## config.mk

```make
export PLATFORM = ihp-sg13g2
export DESIGN_NAME = ft232h_recv_cmd
export DESIGN_NICKNAME = d
export VERILOG_FILES = /design/src/rtl/ft232h_recv_cmd.sv
export SDC_FILE = /design/constraint.sdc
export NUM_CORES = 1
export LEC_CHECK = 0
export CORE_MARGIN = 35
export CORE_UTILIZATION = 60
export DETAILED_ROUTE_END_ITERATION = 10
export DONT_BUFFER_PORTS = 1
export GPL_TIMING_DRIVEN = 0
export PLACE_DENSITY = 0.82
export SETUP_SLACK_MARGIN = 0.5
export SLEW_MARGIN = 5
export SYNTH_ARGS = -nofsm -noshare
export SYNTH_HDL_FRONTEND = slang
export SYNTH_SLANG_ARGS = --single-unit
```

## constraint.sdc

```tcl
create_clock -name clk_i -period 4.3 [get_ports clk_i]
set_clock_uncertainty 0.2 [all_clocks]
set_input_delay 0.645 -clock clk_i [delete_from_list [all_inputs] [get_ports clk_i]]
set_output_delay 0.645 -clock clk_i [all_outputs]
set_load 0.005 [all_outputs]
```

## src/rtl/ft232h_recv_cmd.sv

```systemverilog
// ft232h_recv_cmd: FT232H 245-sync RX path; drains host bytes into a local FIFO and parses A5 command frames.
// Define RX_CHKSUM_EN to require a trailing XOR checksum byte per frame.
module ft232h_recv_cmd #(
    parameter int         FIFO_DEPTH  = 16,
    parameter logic [7:0] HDR_BYTE    = 8'hA5,
    parameter int         TIMEOUT_CYC = 60000
) (
    input  logic        clk_i,
    input  logic        rst_n_i,
    input  logic        ft_rxf_i,
    input  logic [7:0]  ft_adbus_i,
    output logic        ft_oe_o,
    output logic        ft_rd_o,
    input  logic        tx_active_i,
    output logic        rx_busy_o,
    output logic        cmd_valid_o,
    input  logic        cmd_ready_i,
    output logic [7:0]  cmd_addr_o,
    output logic [15:0] cmd_data_o,
    output logic [7:0]  err_cnt_o
);
    localparam int AW = $clog2(FIFO_DEPTH);
    localparam int TW = $clog2(TIMEOUT_CYC + 1);

    typedef enum logic [1:0] {B_IDLE, B_OE_ON, B_READ, B_OE_OFF} bus_t;
    typedef enum logic [2:0] {
        P_HDR, P_ADDR, P_DH, P_DL,
`ifdef RX_CHKSUM_EN
        P_CHK,
`endif
        P_OUT
    } par_t;

    bus_t          bus_st;
    par_t          par_st;
    logic [7:0]    mem [FIFO_DEPTH];
    logic [AW:0]   wr_ptr, rd_ptr, cnt, free;
    logic [TW-1:0] tmo;
    logic          full, empty, room, push, pop;
    logic [7:0]    byte_in;

    assign cnt     = wr_ptr - rd_ptr;
    assign free    = (AW+1)'(FIFO_DEPTH) - cnt;
    assign room    = free >= (AW+1)'(3);
    assign empty   = wr_ptr == rd_ptr;
    assign full    = (wr_ptr[AW] != rd_ptr[AW]) && (wr_ptr[AW-1:0] == rd_ptr[AW-1:0]);
    assign push    = !ft_rd_o && !ft_rxf_i && !full;
    assign pop     = !empty && par_st != P_OUT;
    assign byte_in = mem[rd_ptr[AW-1:0]];

    always_ff @(posedge clk_i) begin
        if (push) mem[wr_ptr[AW-1:0]] <= ft_adbus_i;
    end

    always_ff @(posedge clk_i or negedge rst_n_i) begin
        if (!rst_n_i) begin
            wr_ptr <= '0;
            rd_ptr <= '0;
        end else begin
            wr_ptr <= wr_ptr + (AW+1)'(push);
            rd_ptr <= rd_ptr + (AW+1)'(pop);
        end
    end

    // The free>=3 margin absorbs the one extra byte taken while RD# is being released.
    always_ff @(posedge clk_i or negedge rst_n_i) begin
        if (!rst_n_i) begin
            bus_st    <= B_IDLE;
            ft_oe_o   <= 1'b1;
            ft_rd_o   <= 1'b1;
            rx_busy_o <= 1'b0;
        end else begin
            case (bus_st)
                B_IDLE: if (!ft_rxf_i && !tx_active_i && room) begin
                    bus_st    <= B_OE_ON;
                    ft_oe_o   <= 1'b0;
                    rx_busy_o <= 1'b1;
                end
                B_OE_ON: begin
                    bus_st  <= B_READ;
                    ft_rd_o <= 1'b0;
                end
                B_READ: if (ft_rxf_i || !room) begin
                    bus_st  <= B_OE_OFF;
                    ft_rd_o <= 1'b1;
                end
                B_OE_OFF: begin
                    bus_st    <= B_IDLE;
                    ft_oe_o   <= 1'b1;
                    rx_busy_o <= 1'b0;
                end
            endcase
        end
    end

    always_ff @(posedge clk_i or negedge rst_n_i) begin
        if (!rst_n_i) begin
            par_st      <= P_HDR;
            cmd_valid_o <= 1'b0;
            cmd_addr_o  <= '0;
            cmd_data_o  <= '0;
            err_cnt_o   <= '0;
            tmo         <= '0;
        end else begin
            tmo <= (pop || par_st == P_HDR || par_st == P_OUT) ? '0 : tmo + 1'b1;
            if (pop) begin
                case (par_st)
                    P_HDR:  if (byte_in == HDR_BYTE) par_st <= P_ADDR;
                    P_ADDR: begin
                        cmd_addr_o <= byte_in;
                        par_st     <= P_DH;
                    end
                    P_DH: begin
                        cmd_data_o[15:8] <= byte_in;
                        par_st           <= P_DL;
                    end
                    P_DL: begin
                        cmd_data_o[7:0] <= byte_in;
`ifdef RX_CHKSUM_EN
                        par_st <= P_CHK;
`else
                        par_st      <= P_OUT;
                        cmd_valid_o <= 1'b1;
`endif
                    end
`ifdef RX_CHKSUM_EN
                    P_CHK: if (byte_in == (cmd_addr_o ^ cmd_data_o[15:8] ^ cmd_data_o[7:0])) begin
                        par_st      <= P_OUT;
                        cmd_valid_o <= 1'b1;
                    end else begin
                        par_st    <= P_HDR;
                        err_cnt_o <= err_cnt_o + {7'd0, err_cnt_o != 8'hFF};
                    end
`endif
                    default: ;
                endcase
            end else if (par_st == P_OUT) begin
                if (cmd_ready_i) begin
                    cmd_valid_o <= 1'b0;
                    par_st      <= P_HDR;
                end
            end else if (par_st != P_HDR && tmo == TW'(TIMEOUT_CYC - 1)) begin
                par_st    <= P_HDR;
                err_cnt_o <= err_cnt_o + {7'd0, err_cnt_o != 8'hFF};
            end
        end
    end
endmodule

```

## ihp-sg13g2_excerpts/config.mk

```make
# Excerpt of ihp-sg13g2/config.mk
# A value set with ?= is a default, which the design's own settings replace.
export DONT_USE_CELLS += \
sg13g2_lgcp_1 \
sg13g2_sighold \
sg13g2_slgcp_1 \
sg13g2_dfrbp_2
export IO_PLACER_V ?= Metal2
export IO_PLACER_H ?= Metal3
export CORE_MARGIN ?= 17.5
export PLACE_DENSITY ?= 0.65
export MIN_ROUTING_LAYER    ?= Metal2
export MAX_ROUTING_LAYER    ?= Metal5
```

## ihp-sg13g2_excerpts/tech.lef

```lef
# Excerpt of ihp-sg13g2/lef/sg13g2_tech.lef
LAYER Metal1
  TYPE ROUTING ;
  DIRECTION HORIZONTAL ;
  PITCH 0.42 ;
  WIDTH 0.16 ;
END Metal1
LAYER Metal2
  TYPE ROUTING ;
  DIRECTION VERTICAL ;
  PITCH 0.48 ;
  WIDTH 0.20 ;
END Metal2
LAYER Metal3
  TYPE ROUTING ;
  DIRECTION HORIZONTAL ;
  PITCH 0.42 ;
  WIDTH 0.20 ;
END Metal3
LAYER Metal4
  TYPE ROUTING ;
  DIRECTION VERTICAL ;
  PITCH 0.48 ;
  WIDTH 0.20 ;
END Metal4
LAYER Metal5
  TYPE ROUTING ;
  DIRECTION HORIZONTAL ;
  PITCH 0.42 ;
  WIDTH 0.20 ;
END Metal5
# Excerpt of ihp-sg13g2/lef/sg13g2_stdcell.lef
SITE CoreSite
  CLASS CORE ;
  SIZE 0.48 BY 3.78 ;
END CoreSite
```

## ihp-sg13g2_excerpts/setRC.tcl

```tcl
# Excerpt of ihp-sg13g2/setRC.tcl
# kohm/um and pF/um, for estimates until the routed wires are extracted.
set_layer_rc -layer Metal2 -resistance 2.53519E-03 -capacitance 1.69121E-04
set_layer_rc -layer Metal3 -resistance 1.54329E-03 -capacitance 1.82832E-04
set_layer_rc -layer Metal4 -resistance 6.31424E-04 -capacitance 1.66454E-04
set_layer_rc -layer Metal5 -resistance 6.84051E-04 -capacitance 8.57431E-05
set_wire_rc -signal -resistance 2.07259E-03 -capacitance 1.73072E-04
set_wire_rc -clock -resistance 2.48603E-03 -capacitance 1.44812E-04
```

## ihp-sg13g2_excerpts/cells.lib

```liberty
/* Excerpt of the cell library that the flow read, with its values unchanged. It holds, for a
   selection of cell families, the type with the most instances after synthesis of the first run.
   Some cells of the worst setup path after synthesis of the first run are included. Delay tables
   are given for some arcs of that path. Of an arc's conditions, only those that set its delay on
   the path are kept. Further tables are examples, with their first few index points only.
   Everything else is left out. */
/* ihp-sg13g2/lib/sg13g2_stdcell_typ_1p20V_25C.lib */
library (sg13g2_stdcell_typ_1p20V_25C) {
  delay_model : table_lookup;
  capacitive_load_unit (1,pf);
  leakage_power_unit : "1pW";
  time_unit : "1ns";
  voltage_unit : "1V";
  input_threshold_pct_fall : 50;
  input_threshold_pct_rise : 50;
  nom_temperature : 25;
  nom_voltage : 1.2;
  output_threshold_pct_fall : 50;
  output_threshold_pct_rise : 50;
  slew_lower_threshold_pct_fall : 20;
  slew_lower_threshold_pct_rise : 20;
  slew_upper_threshold_pct_fall : 80;
  slew_upper_threshold_pct_rise : 80;
  operating_conditions (sg13g2_stdcell_typ_1p20V_25C) {
    process : 1;
    temperature : 25;
    voltage : 1.2;
  }
  lu_table_template (TIMING_DELAY_7x7ds1) {
    variable_1 : input_net_transition;
    variable_2 : total_output_net_capacitance;
  }
  power_lut_template (passive_POWER_7x1ds1) {
    variable_1 : input_transition_time;
  }
  cell (sg13g2_a21o_1) {
    area : 12.7008;
    pin (X) {
      direction : "output";
      function : "((A1*A2)+B1)";
      max_capacitance : 0.3;
      timing () {
        related_pin : "B1";
        timing_sense : positive_unate;
        timing_type : combinational;
        when : "(A1 * !A2)";
        cell_fall (TIMING_DELAY_7x7ds1) {
          index_1 ("0.0186, 0.0966, 0.174, 0.3294, 0.6408, 1.263, 2.5074");
          index_2 ("0.001, 0.0234, 0.039, 0.0648, 0.108, 0.18, 0.3");
          values ( \
            "0.0901402, 0.154753, 0.190701, 0.248833, 0.345181, 0.505336, 0.771759", \
            "0.12255, 0.187535, 0.223801, 0.282021, 0.378277, 0.538487, 0.805015", \
            "0.146158, 0.212662, 0.249121, 0.307515, 0.404032, 0.564307, 0.83072", \
            "0.180788, 0.24963, 0.286374, 0.344934, 0.441959, 0.602351, 0.869126", \
            "0.228856, 0.303456, 0.340949, 0.39918, 0.496167, 0.656833, 0.923722", \
            "0.291131, 0.376099, 0.414691, 0.472539, 0.569275, 0.729958, 0.997325", \
            "0.370661, 0.475097, 0.517637, 0.578478, 0.676273, 0.835808, 1.10286" \
          );
        }
      }
    }
    pin (A1) {
      direction : "input";
      capacitance : 0.00271758;
    }
    pin (A2) {
      direction : "input";
      capacitance : 0.00280734;
    }
    pin (B1) {
      direction : "input";
      capacitance : 0.00263163;
    }
  }
  cell (sg13g2_dfrbpq_1) {
    area : 48.9888;
    cell_leakage_power : 510.516;
    pin (Q) {
      direction : "output";
      function : "IQ";
      max_capacitance : 0.3;
    }
    pin (CLK) {
      direction : "input";
      capacitance : 0.00276968;
      internal_power () {
        rise_power (passive_POWER_7x1ds1) {
          index_1 ("0.0186, 0.0966");
          values ( \
            "0.0110468, 0.0106605" \
          );
        }
      }
    }
    pin (D) {
      direction : "input";
      capacitance : 0.00141962;
    }
    pin (RESET_B) {
      direction : "input";
      capacitance : 0.00508666;
    }
    ff (IQ,IQN) {
      clear : "RESET_B'";
      clocked_on : "CLK";
      next_state : "D";
    }
  }
  cell (sg13g2_mux2_1) {
    area : 18.144;
    cell_leakage_power : 246.339;
    pin (X) {
      direction : "output";
      function : "(!S*A0)+(S*A1)";
      max_capacitance : 0.3;
    }
    pin (A0) {
      direction : "input";
      capacitance : 0.00278055;
    }
    pin (A1) {
      direction : "input";
      capacitance : 0.00288461;
    }
    pin (S) {
      direction : "input";
      capacitance : 0.00505031;
    }
  }
  cell (sg13g2_nand2_1) {
    area : 7.2576;
    cell_leakage_power : 81.2456;
    pin (Y) {
      direction : "output";
      function : "!(A*B)";
      max_capacitance : 0.3;
    }
    pin (A) {
      direction : "input";
      capacitance : 0.00288593;
    }
    pin (B) {
      direction : "input";
      capacitance : 0.00297812;
    }
  }
  cell (sg13g2_nand2b_1) {
    area : 9.072;
    pin (Y) {
      direction : "output";
      function : "!(!A_N*B)";
      max_capacitance : 0.3;
      timing () {
        related_pin : "A_N";
        timing_sense : positive_unate;
        timing_type : combinational;
        cell_fall (TIMING_DELAY_7x7ds1) {
          index_1 ("0.0186, 0.0966, 0.174, 0.3294, 0.6408, 1.263, 2.5074");
          index_2 ("0.001, 0.0234, 0.039, 0.0648, 0.108, 0.18, 0.3");
          values ( \
            "0.0626503, 0.158686, 0.222765, 0.32854, 0.505194, 0.799829, 1.29049", \
            "0.0948581, 0.191487, 0.25572, 0.361616, 0.538731, 0.83314, 1.32399", \
            "0.11484, 0.211766, 0.276001, 0.381948, 0.558875, 0.853438, 1.34449", \
            "0.142651, 0.240671, 0.305152, 0.411212, 0.588038, 0.882696, 1.37386", \
            "0.179495, 0.280579, 0.34457, 0.450354, 0.627321, 0.922105, 1.41301", \
            "0.224471, 0.333789, 0.397423, 0.502937, 0.67897, 0.973889, 1.46451", \
            "0.27708, 0.403655, 0.467955, 0.573956, 0.750569, 1.04411, 1.53455" \
          );
        }
      }
    }
    pin (A_N) {
      direction : "input";
      capacitance : 0.00224218;
    }
    pin (B) {
      direction : "input";
      capacitance : 0.00302537;
    }
  }
  cell (sg13g2_nor2_1) {
    area : 7.2576;
    cell_leakage_power : 82.9235;
    pin (Y) {
      direction : "output";
      function : "!(A+B)";
      max_capacitance : 0.3;
    }
    pin (A) {
      direction : "input";
      capacitance : 0.00304068;
    }
    pin (B) {
      direction : "input";
      capacitance : 0.00291906;
    }
  }
  cell (sg13g2_nor3_1) {
    area : 9.072;
    pin (Y) {
      direction : "output";
      function : "!(A+B+C)";
      max_capacitance : 0.3;
      timing () {
        related_pin : "C";
        timing_sense : negative_unate;
        timing_type : combinational;
        cell_rise (TIMING_DELAY_7x7ds1) {
          index_1 ("0.0186, 0.0966, 0.174, 0.3294, 0.6408, 1.263, 2.5074");
          index_2 ("0.001, 0.0234, 0.039, 0.0648, 0.108, 0.18, 0.3");
          values ( \
            "0.05497, 0.255903, 0.392517, 0.618077, 0.995398, 1.62475, 2.67217", \
            "0.079928, 0.28532, 0.42247, 0.648649, 1.02742, 1.6559, 2.70405", \
            "0.0963977, 0.315647, 0.452484, 0.678887, 1.0568, 1.68655, 2.73439", \
            "0.11943, 0.375461, 0.516709, 0.74326, 1.12112, 1.75048, 2.79877", \
            "0.152682, 0.473243, 0.633798, 0.873176, 1.25466, 1.88333, 2.93113", \
            "0.200094, 0.611651, 0.809913, 1.09075, 1.50509, 2.14683, 3.19143", \
            "0.268871, 0.802406, 1.05985, 1.41127, 1.91209, 2.6306, 3.7215" \
          );
        }
      }
    }
    pin (A) {
      direction : "input";
      capacitance : 0.00301098;
    }
    pin (B) {
      direction : "input";
      capacitance : 0.00302226;
    }
    pin (C) {
      direction : "input";
      capacitance : 0.00289876;
    }
  }
}
```

# Use of the excerpt's cells after synthesis of the first run
[synth_cell_usage]
columns = ["cell", "count", "area_um2"]
rows = [
  ["dfrbpq_1", 195, 9552.8],
  ["mux2_1", 119, 2159.1],
  ["nand2_1", 48, 348.4],
  ["nor2_1", 35, 254.0],
  ["nand2b_1", 10, 90.7],
  ["nor3_1", 3, 27.2],
  ["a21o_1", 2, 25.4],
  ["other types (30)", 290, 4315.8],
  ["all cells", 702, 16773.5],
]

# Slew, load and delay along the worst setup path after synthesis of the first run
# No wires, ideal clock.
[synth_launch]
path_type = "input -> register"
input_arrival_ns = 0.6450
[synth_arcs]
columns = ["cell", "arc", "edge_in_out", "in_slew_ns", "load_pF", "arc_delay_ns"]
rows = [
  ["nand2b_1", "A_N->Y", "fall->fall", 0.0000, 0.0081, 0.0852],
  ["a21o_1", "B1->X", "fall->fall", 0.0627, 0.0060, 0.1229],
  ["nor3_1", "C->Y", "fall->rise", 0.0366, 0.0100, 0.1421],
  ["nor2b_1", "B_N->Y", "rise->rise", 0.1638, 0.0087, 0.1695],
  ["buf_8", "A->X", "rise->rise", 0.0988, 0.0408, 0.1102],
  ["mux2_1", "S->X", "rise->fall", 0.0369, 0.0014, 0.1477],
]
[synth_capture]
arrival_ns = 1.4225
required_ns = 3.9777
slack_ns = 2.5552

==> metrics.md, run 1 <==
| Metric | Value |
|---|---|
| Max stage delay cell, worst path | `buf_1` |
| GRT Max-Usage Layer | `Metal2` |
| Metal3 Usage GRT | `10.13%` |
| Wire per inst | `32.93 um` |
| Synth area leader | `dfrbpq_1` |
| Vias in the first global route | `6,000` |
| Crit. End Element | `register` |
| CTS root buf | `buf_8` |
| Fmax | `0.3159 GHz` |
| CP Launch Type | `register` |
| Die Area | `56,270 um2` |
| Critical path arrival | `3.20 ns` |
| Filler cells | `1,063` |
| Cell repeated most along the worst path | `buf_1` |
| GRT Overall Usage | `7.052%` |
| Nets@finish | `921` |
| CP delay by family, top | `buffers and inverters` |
| Placed insts | `857` |
| DR iter-0 viols | `238` |
| Area of the multi-input gates | `6243 um2` |
| CP max stage delay | `0.39 ns` |
| Setup TNS | `0 ns` |
| Post-synthesis sequential area ratio | `56.95%` |
| Initial Utilization | `61.78%` |
| Final GP Congestion | `0.4879` |
| Final setup viols | `0` |
| Top-count cell post-synth | `dfrbpq_1` |
| Synth cell count leaders | `dfrbpq_1 (195), mux2_1 (119), nand2_1 (48)` |
| Crit Path Max Fanout | `8` |
| Status | `finished with violations` |
| Chip Width | `237.2 um` |
| Slew HR | `80.88%` |
| Mean Syn Cell Area | `23.89 um2` |
| Metal4 Resource Use GR | `0%` |
| Routed vias | `5,826` |
| Clk buf depth | `3` |
| Grt total ovfl | `0` |
| Overall Power | `7.050 mW` |
| DRC violations left | `0` |
| Final ANT Viol Nets | `0` |
| Post-Synthesis Cells | `702` |
| Placement Cell Area | `17,900 um2` |
| Cell area after layout | `19,420 um2` |
| Yosys warning count | `1` |
| Hold WS | `0.08253 ns` |
| Final worst-path cycle share | `73.62%` |
| Stages on worst setup path | `12` |
| Synth area leaders | `dfrbpq_1 (57%), mux2_1 (13%), mux4_1 (7.3%)` |
| Inserted Clock Buffers | `49` |
| Leak Pwr | `639.6 nW` |
| Pins Over Slew Limit | `0` |
| DRT Pass-1 Iters | `4` |
| Clock Pin Slew Worst Setup and Hold Paths | `0.03 ns` |
| FF+latch area | `9553 um2` |
| Synth top area share | `56.95%` |
| Hold Buf Count CTS | `0` |
| Minimum clock period | `3.166 ns` |
| Worst path bufs/invs | `6` |
| # diodes | `0` |
| IO buf count | `0` |
| Area Overhead vs Synth | `15.77%` |
| Hold Violations, Final | `0` |
| Taps Inserted | `0` |
| Failing checks | `fanout limit` |
| Post_cts resized | `0` |
| Reg2Reg Depth | `12` |
| Pwr dens | `363.0 nW/um2` |
| Critical path type | `reg -> reg` |
| Post-synthesis register bit count | `195` |
| Metal2 GRT Util | `19.02%` |
| Hpwl dp | `21.86 mm` |
| CTS tree | `built` |
| # rows | `43` |
| Crit-path cells | `buf_16 > buf_1 > buf_4 > buf_1 > buf_4 > buf_1 > mux4_1 > a22oi_1 > nand2_1 > nor4_1 > nand4_1 > a221oi_1` |
| Antenna violations before repair | `0` |
| Worst hold stages | `2` |
| RSZ-0062 raised after global routing | `no` |
| Floorplan die height | `237.2 um` |
| Worst-Skew Late Latency | `0.37 ns` |
| Layout cell share with drive strength beyond 1 | `13.09%` |
| Largest net degree at the start of global routing | `68` |
| Main flop type after synthesis | `dfrbpq_1` |
| I/O pin total | `49` |
| Core region area | `27,150 um2` |
| Netlist cell types | `37` |
| Slew @ Worst Pin | `0.4794 ns` |
| Max cap viols | `0` |
| Worst hold path type | `reg -> reg` |
| Peak VDD IR | `7.476 mV` |
| Post-route non-filler standard cell count | `909` |
| Max-fanout violation count | `1` |
| Drt total wl | `29.93 mm` |
| Total clock sinks | `195` |
| Syn Std Cell Area | `16,770 um2` |
| Worst EP required | `4.33 ns` |
| Vias per cell | `6.409` |
| H-tree Lvls | `5` |
| First-pass GRT wire length | `44.83 mm` |
| Post-CTS setup buffers | `0` |
## worst reg2reg max path, delay by kind of cell (launching register included)
kind / cells / stage delay, ns
AO/OA/AOI/OAI: 2 / 0.32
buffers and inverters: 6 / 1.62
flip-flops: 1 / 0.21
multiplexers: 1 / 0.20
AND/OR/NAND/NOR: 3 / 0.48
## per-layer routing
| layer | part of all wire, % | routed length, um | vias to the layer above |
|---|---|---|---|
| Metal1 | - | - | 2952 |
| Metal3 | 39 | 11710 | 131 |
| Metal4 | 2.7 | 819 | 0 |
| Metal5 | 0 | 0 | - |
| Metal2 | 58 | 17410 | 2743 |
## stage by stage
step,worst slack (ns),util (%)
6_report,1.134,71.53
5_1_grt,0.9615,71.53
4_1_cts,1.118,71.53
3_5_place_dp,1.132,65.92
3_3_place_gp,2.277,65.18
2_1_floorplan,2.555,-
## power by group
group	total (mW)	switching [mW]	internal, mW
Combinational	1.76	0.794	0.968
Sequential	3.63	0.257	3.37
Clock	1.66	0.552	1.11
## layout make-up
class / count / area share, %
Tie cell: 128 / 4.784
Clock inverter: 3 / 0.08409
Inverter: 11 / 0.3083
Sequential cell: 195 / 49.19
Buffer: 67 / 4.690
Clock buffer: 49 / 7.746
Timing Repair Buffer: 28 / 1.046
Multi-Input combinational cell: 428 / 32.15
## cell families after synthesis
kind of cell	after synthesis	synth area share, %
AOI/OAI and AO/OA	66	3.955
xor gates and xnor gates	36	3.115
buffers and inverters	78	5.787
DFF	195	56.95
muxes	162	21.45
other	1	0.04327
and+or+nand+nor	164	8.697
## path summary, 6_finish.rpt
check / startpoint / endpoint / slack (ns)
max in group asynchronous: rst_n_i / wr_ptr[2] / 3.68
min in group asynchronous: rst_n_i / tmo[6] / 0.18
min: ft_oe_o / ft_oe_o / 0.08
max reg2reg: rd_ptr[2] / par_st[0] / 1.13
max: rd_ptr[2] / par_st[0] / 1.13
min reg2reg: ft_oe_o / ft_oe_o / 0.08
## registers in the layout (all words and copies together), names as in the netlist
register and count:
tmo 16, ft_rd_o 1, cmd_addr_o 8, rd_ptr 5, err_cnt_o 8, cmd_valid_o 1
rx_busy_o 1, cmd_data_o 16, wr_ptr 5, mem 128, ft_oe_o 1, par_st 3
bus_st 2
## placed cells by master, fill, tap and decap left out, drive strengths merged
cell type	count
dfrbpq	195
buf	144
mux2	130
tiehi	128
nand2	49
nor2	35
o21ai	33
mux4	32
xnor2	19
xor2	17
a22oi	17
nand3	16
inv	14
nand2b	14
and2	13
a21oi	11
nor2b	10
nand4	7
nor4	5
nor3	4
and3	3
or4	3
a221oi	3
nand3b	2
a21o	2
and4	2
or2	1
Power figures use the tool's default switching activity.
==> run 2, diff against run 1 <==
--- a/config.mk
+++ b/config.mk
@@ -6,11 +6,11 @@
 export NUM_CORES = 1
 export LEC_CHECK = 0
 export CORE_MARGIN = 35
-export CORE_UTILIZATION = 60
+export CORE_UTILIZATION = 56
 export DETAILED_ROUTE_END_ITERATION = 10
 export DONT_BUFFER_PORTS = 1
 export GPL_TIMING_DRIVEN = 0
-export PLACE_DENSITY = 0.82
+export PLACE_DENSITY = 0.8
 export SETUP_SLACK_MARGIN = 0.5
 export SLEW_MARGIN = 5
 export SYNTH_ARGS = -nofsm -noshare
==> constraint.sdc (replaced) <==
create_clock -name clk_i -period 2.6 [get_ports clk_i]
set_clock_uncertainty 0.2 [all_clocks]
set_input_delay 0.39 -clock clk_i [delete_from_list [all_inputs] [get_ports clk_i]]
set_output_delay 0.39 -clock clk_i [all_outputs]
set_load 0.005 [all_outputs]
==> run 2 against run 1 <==
The run still ends with fanout limit unresolved. Largest power group unchanged. Wire length grew 1.4%. Via count rose by 1.7%. Flip-flop and latch count unchanged. Design area grew 2.0%. Critical endpoint unchanged. Register-to-register slack worse by 0.53 ns. Cell count grew 1.8%. Total power rose by 68%. First-iteration DRC count is 14% higher. Clock power rose by 64%. Core utilization shrank 4.1 points.
==> metrics.md, run 2 (same netlist as run 1, synthesis figures left out) <==
| Metric | Value |
|---|---|
| Number of flip-flops in the largest register | `128` |
| DRT Pass-1 Iters | `4` |
| # diodes | `0` |
| Routed vias | `5,924` |
| RSZ-0062 raised after global routing | `no` |
| Max cap viols | `0` |
| Worst-Skew Late Latency | `0.37 ns` |
| CTS tree | `built` |
| Hold WS | `0.02315 ns` |
| Grt total ovfl | `0` |
| Worst hold stages | `2` |
| I/O pin total | `49` |
| Minimum clock period | `1.994 ns` |
| CP Launch Type | `register` |
| Worst Hold Launch | `tx_active_i` |
| Crit-path cells | `buf_4 > buf_8 > buf_4 > buf_4 > mux4_1 > a22oi_1 > and2_2 > nor2b_1 > nand4_1 > a221oi_1` |
| Slew @ Worst Pin | `0.2824 ns` |
| H-tree Lvls | `5` |
| GRT Overall Usage | `6.804%` |
| Slew HR | `88.74%` |
| Area Overhead vs Synth | `18.10%` |
| Nets@finish | `937` |
| Pins Over Slew Limit | `0` |
| Largest net degree at the start of global routing | `68` |
| Final setup viols | `0` |
| Final ANT Viol Nets | `0` |
| Most frequent cells in the layout | `dfrbpq_1 (194), tiehi (128), mux2_1 (119)` |
| Cell repeated most along the worst path | `buf_4` |
| Wire per inst | `32.83 um` |
| CP delay by family, top | `buffers and inverters` |
| Final GP Congestion | `0.4939` |
| Worst EP required | `2.63 ns` |
| Most common cell after layout, fill and taps aside | `dfrbpq_1` |
| IO buf count | `0` |
| Max-fanout violation count | `2` |
| Overall Power | `11.88 mW` |
| Peak VDD IR | `6.466 mV` |
| Layout cell share with drive strength beyond 1 | `15.68%` |
| Clk buf depth | `3` |
| Vias per cell | `6.404` |
| CP max stage delay | `0.20 ns` |
| Critical Path Start | `rd_ptr[0]` |
| DR iter-0 viols | `272` |
| Floorplan die height | `243.1 um` |
| Vias in the first global route | `6,132` |
| Hpwl dp | `22.15 mm` |
| Hold Violations, Final | `0` |
| Leak Pwr | `761.6 nW` |
| Critical path arrival | `2.02 ns` |
| # rows | `45` |
| Core region area | `29,390 um2` |
| Filler cells | `1,235` |
| Worst hold path type | `in -> reg` |
| Critical path type | `reg -> reg` |
| Final worst-path cycle share | `76.71%` |
| Fmax | `0.5014 GHz` |
| Max stage delay cell, worst path | `dfrbpq_1` |
| DRC violations left | `0` |
| Die Area | `59,080 um2` |
| First-pass GRT wire length | `46.24 mm` |
| Antenna violations before repair | `0` |
| Placement Cell Area | `17,900 um2` |
| Crit Path Max Fanout | `8` |
| Initial Utilization | `57.07%` |
| Reg-to-Reg Start | `rd_ptr[0]` |
| Total clock sinks | `195` |
| Stages on worst setup path | `10` |
| Cell area after layout | `19,810 um2` |
| Status | `finished with violations` |
| Crit. End Element | `register` |
| Reg2Reg Depth | `10` |
| Failing checks | `fanout limit` |
| Clock Pin Slew Worst Setup and Hold Paths | `0.03 ns` |
| Worst path bufs/invs | `4` |
| Pwr dens | `599.6 nW/um2` |
| Chip Width | `243.1 um` |
| Inserted Clock Buffers | `49` |
| Setup TNS | `0 ns` |
| Taps Inserted | `0` |
| CTS root buf | `buf_8` |
| Drt total wl | `30.37 mm` |
run 2: cell count changes in the layout (fill, tap and decap cells not counted), moves of 2 or more:
cell / delta
and2_2: +5
buf_1: -3
buf_16: +3
buf_8: +6
and2_1: -5
dlygate4sd3_1: +2
buf_2: +8
run 2: per-layer routing:
metal	up-vias	global-route usage, %	wire length, um
Metal2	2792	18.09	17510
Metal1	2980	-	-
Metal3	152	9.909	11920
Metal4	0	0.08069	931
Metal5	-	0	0
run 2: cell type report:
class	count	area, um2	share of cell area (%)
multi-input cells	428	6271	31.65
flip-flops and latches	195	9555	48.23
clock inverters	3	16.33	0.08243
plain buffers	67	979.8	4.946
inverters	11	59.88	0.3023
tie cells	128	929.0	4.690
clock buffers	49	1504	7.593
repair buffers	44	495.3	2.500
run 2: path summary, 6_finish.rpt:
| kind | to | slack, ns |
|---|---|---|
| max | par_st[0] | 0.61 |
| min | rx_busy_o | 0.02 |
| max reg2reg | par_st[0] | 0.61 |
| min reg2reg | ft_oe_o | 0.09 |
| max in group asynchronous | cmd_data_o[6] | 2.08 |
| min in group asynchronous | tmo[6] | 0.07 |
run 2: timing repair:
action	CTS	global route
gates resized for setup	23	20
hold buffers	1	2
setup buffers	8	5
endpoints found under the hold margin	68	69
pin swaps	4	7
endpoints found under the setup margin	182	72
run 2: stage by stage:
step | std cells | worst slack (ns) | utilization (%)
global placement | 829 | 0.5851 | 60.20
CTS | 918 | 0.4776 | 66.69
detailed placement | 857 | -0.6012 | 60.90
finish | 925 | 0.6057 | 67.40
floorplan | 829 | 0.9283 | -
global route | 925 | 0.4893 | 67.40
run 2: power breakdown:
group	internal (mW)	switching (mW)
Clock	1.83	0.903
Combinational	1.78	1.37
Sequential	5.58	0.418
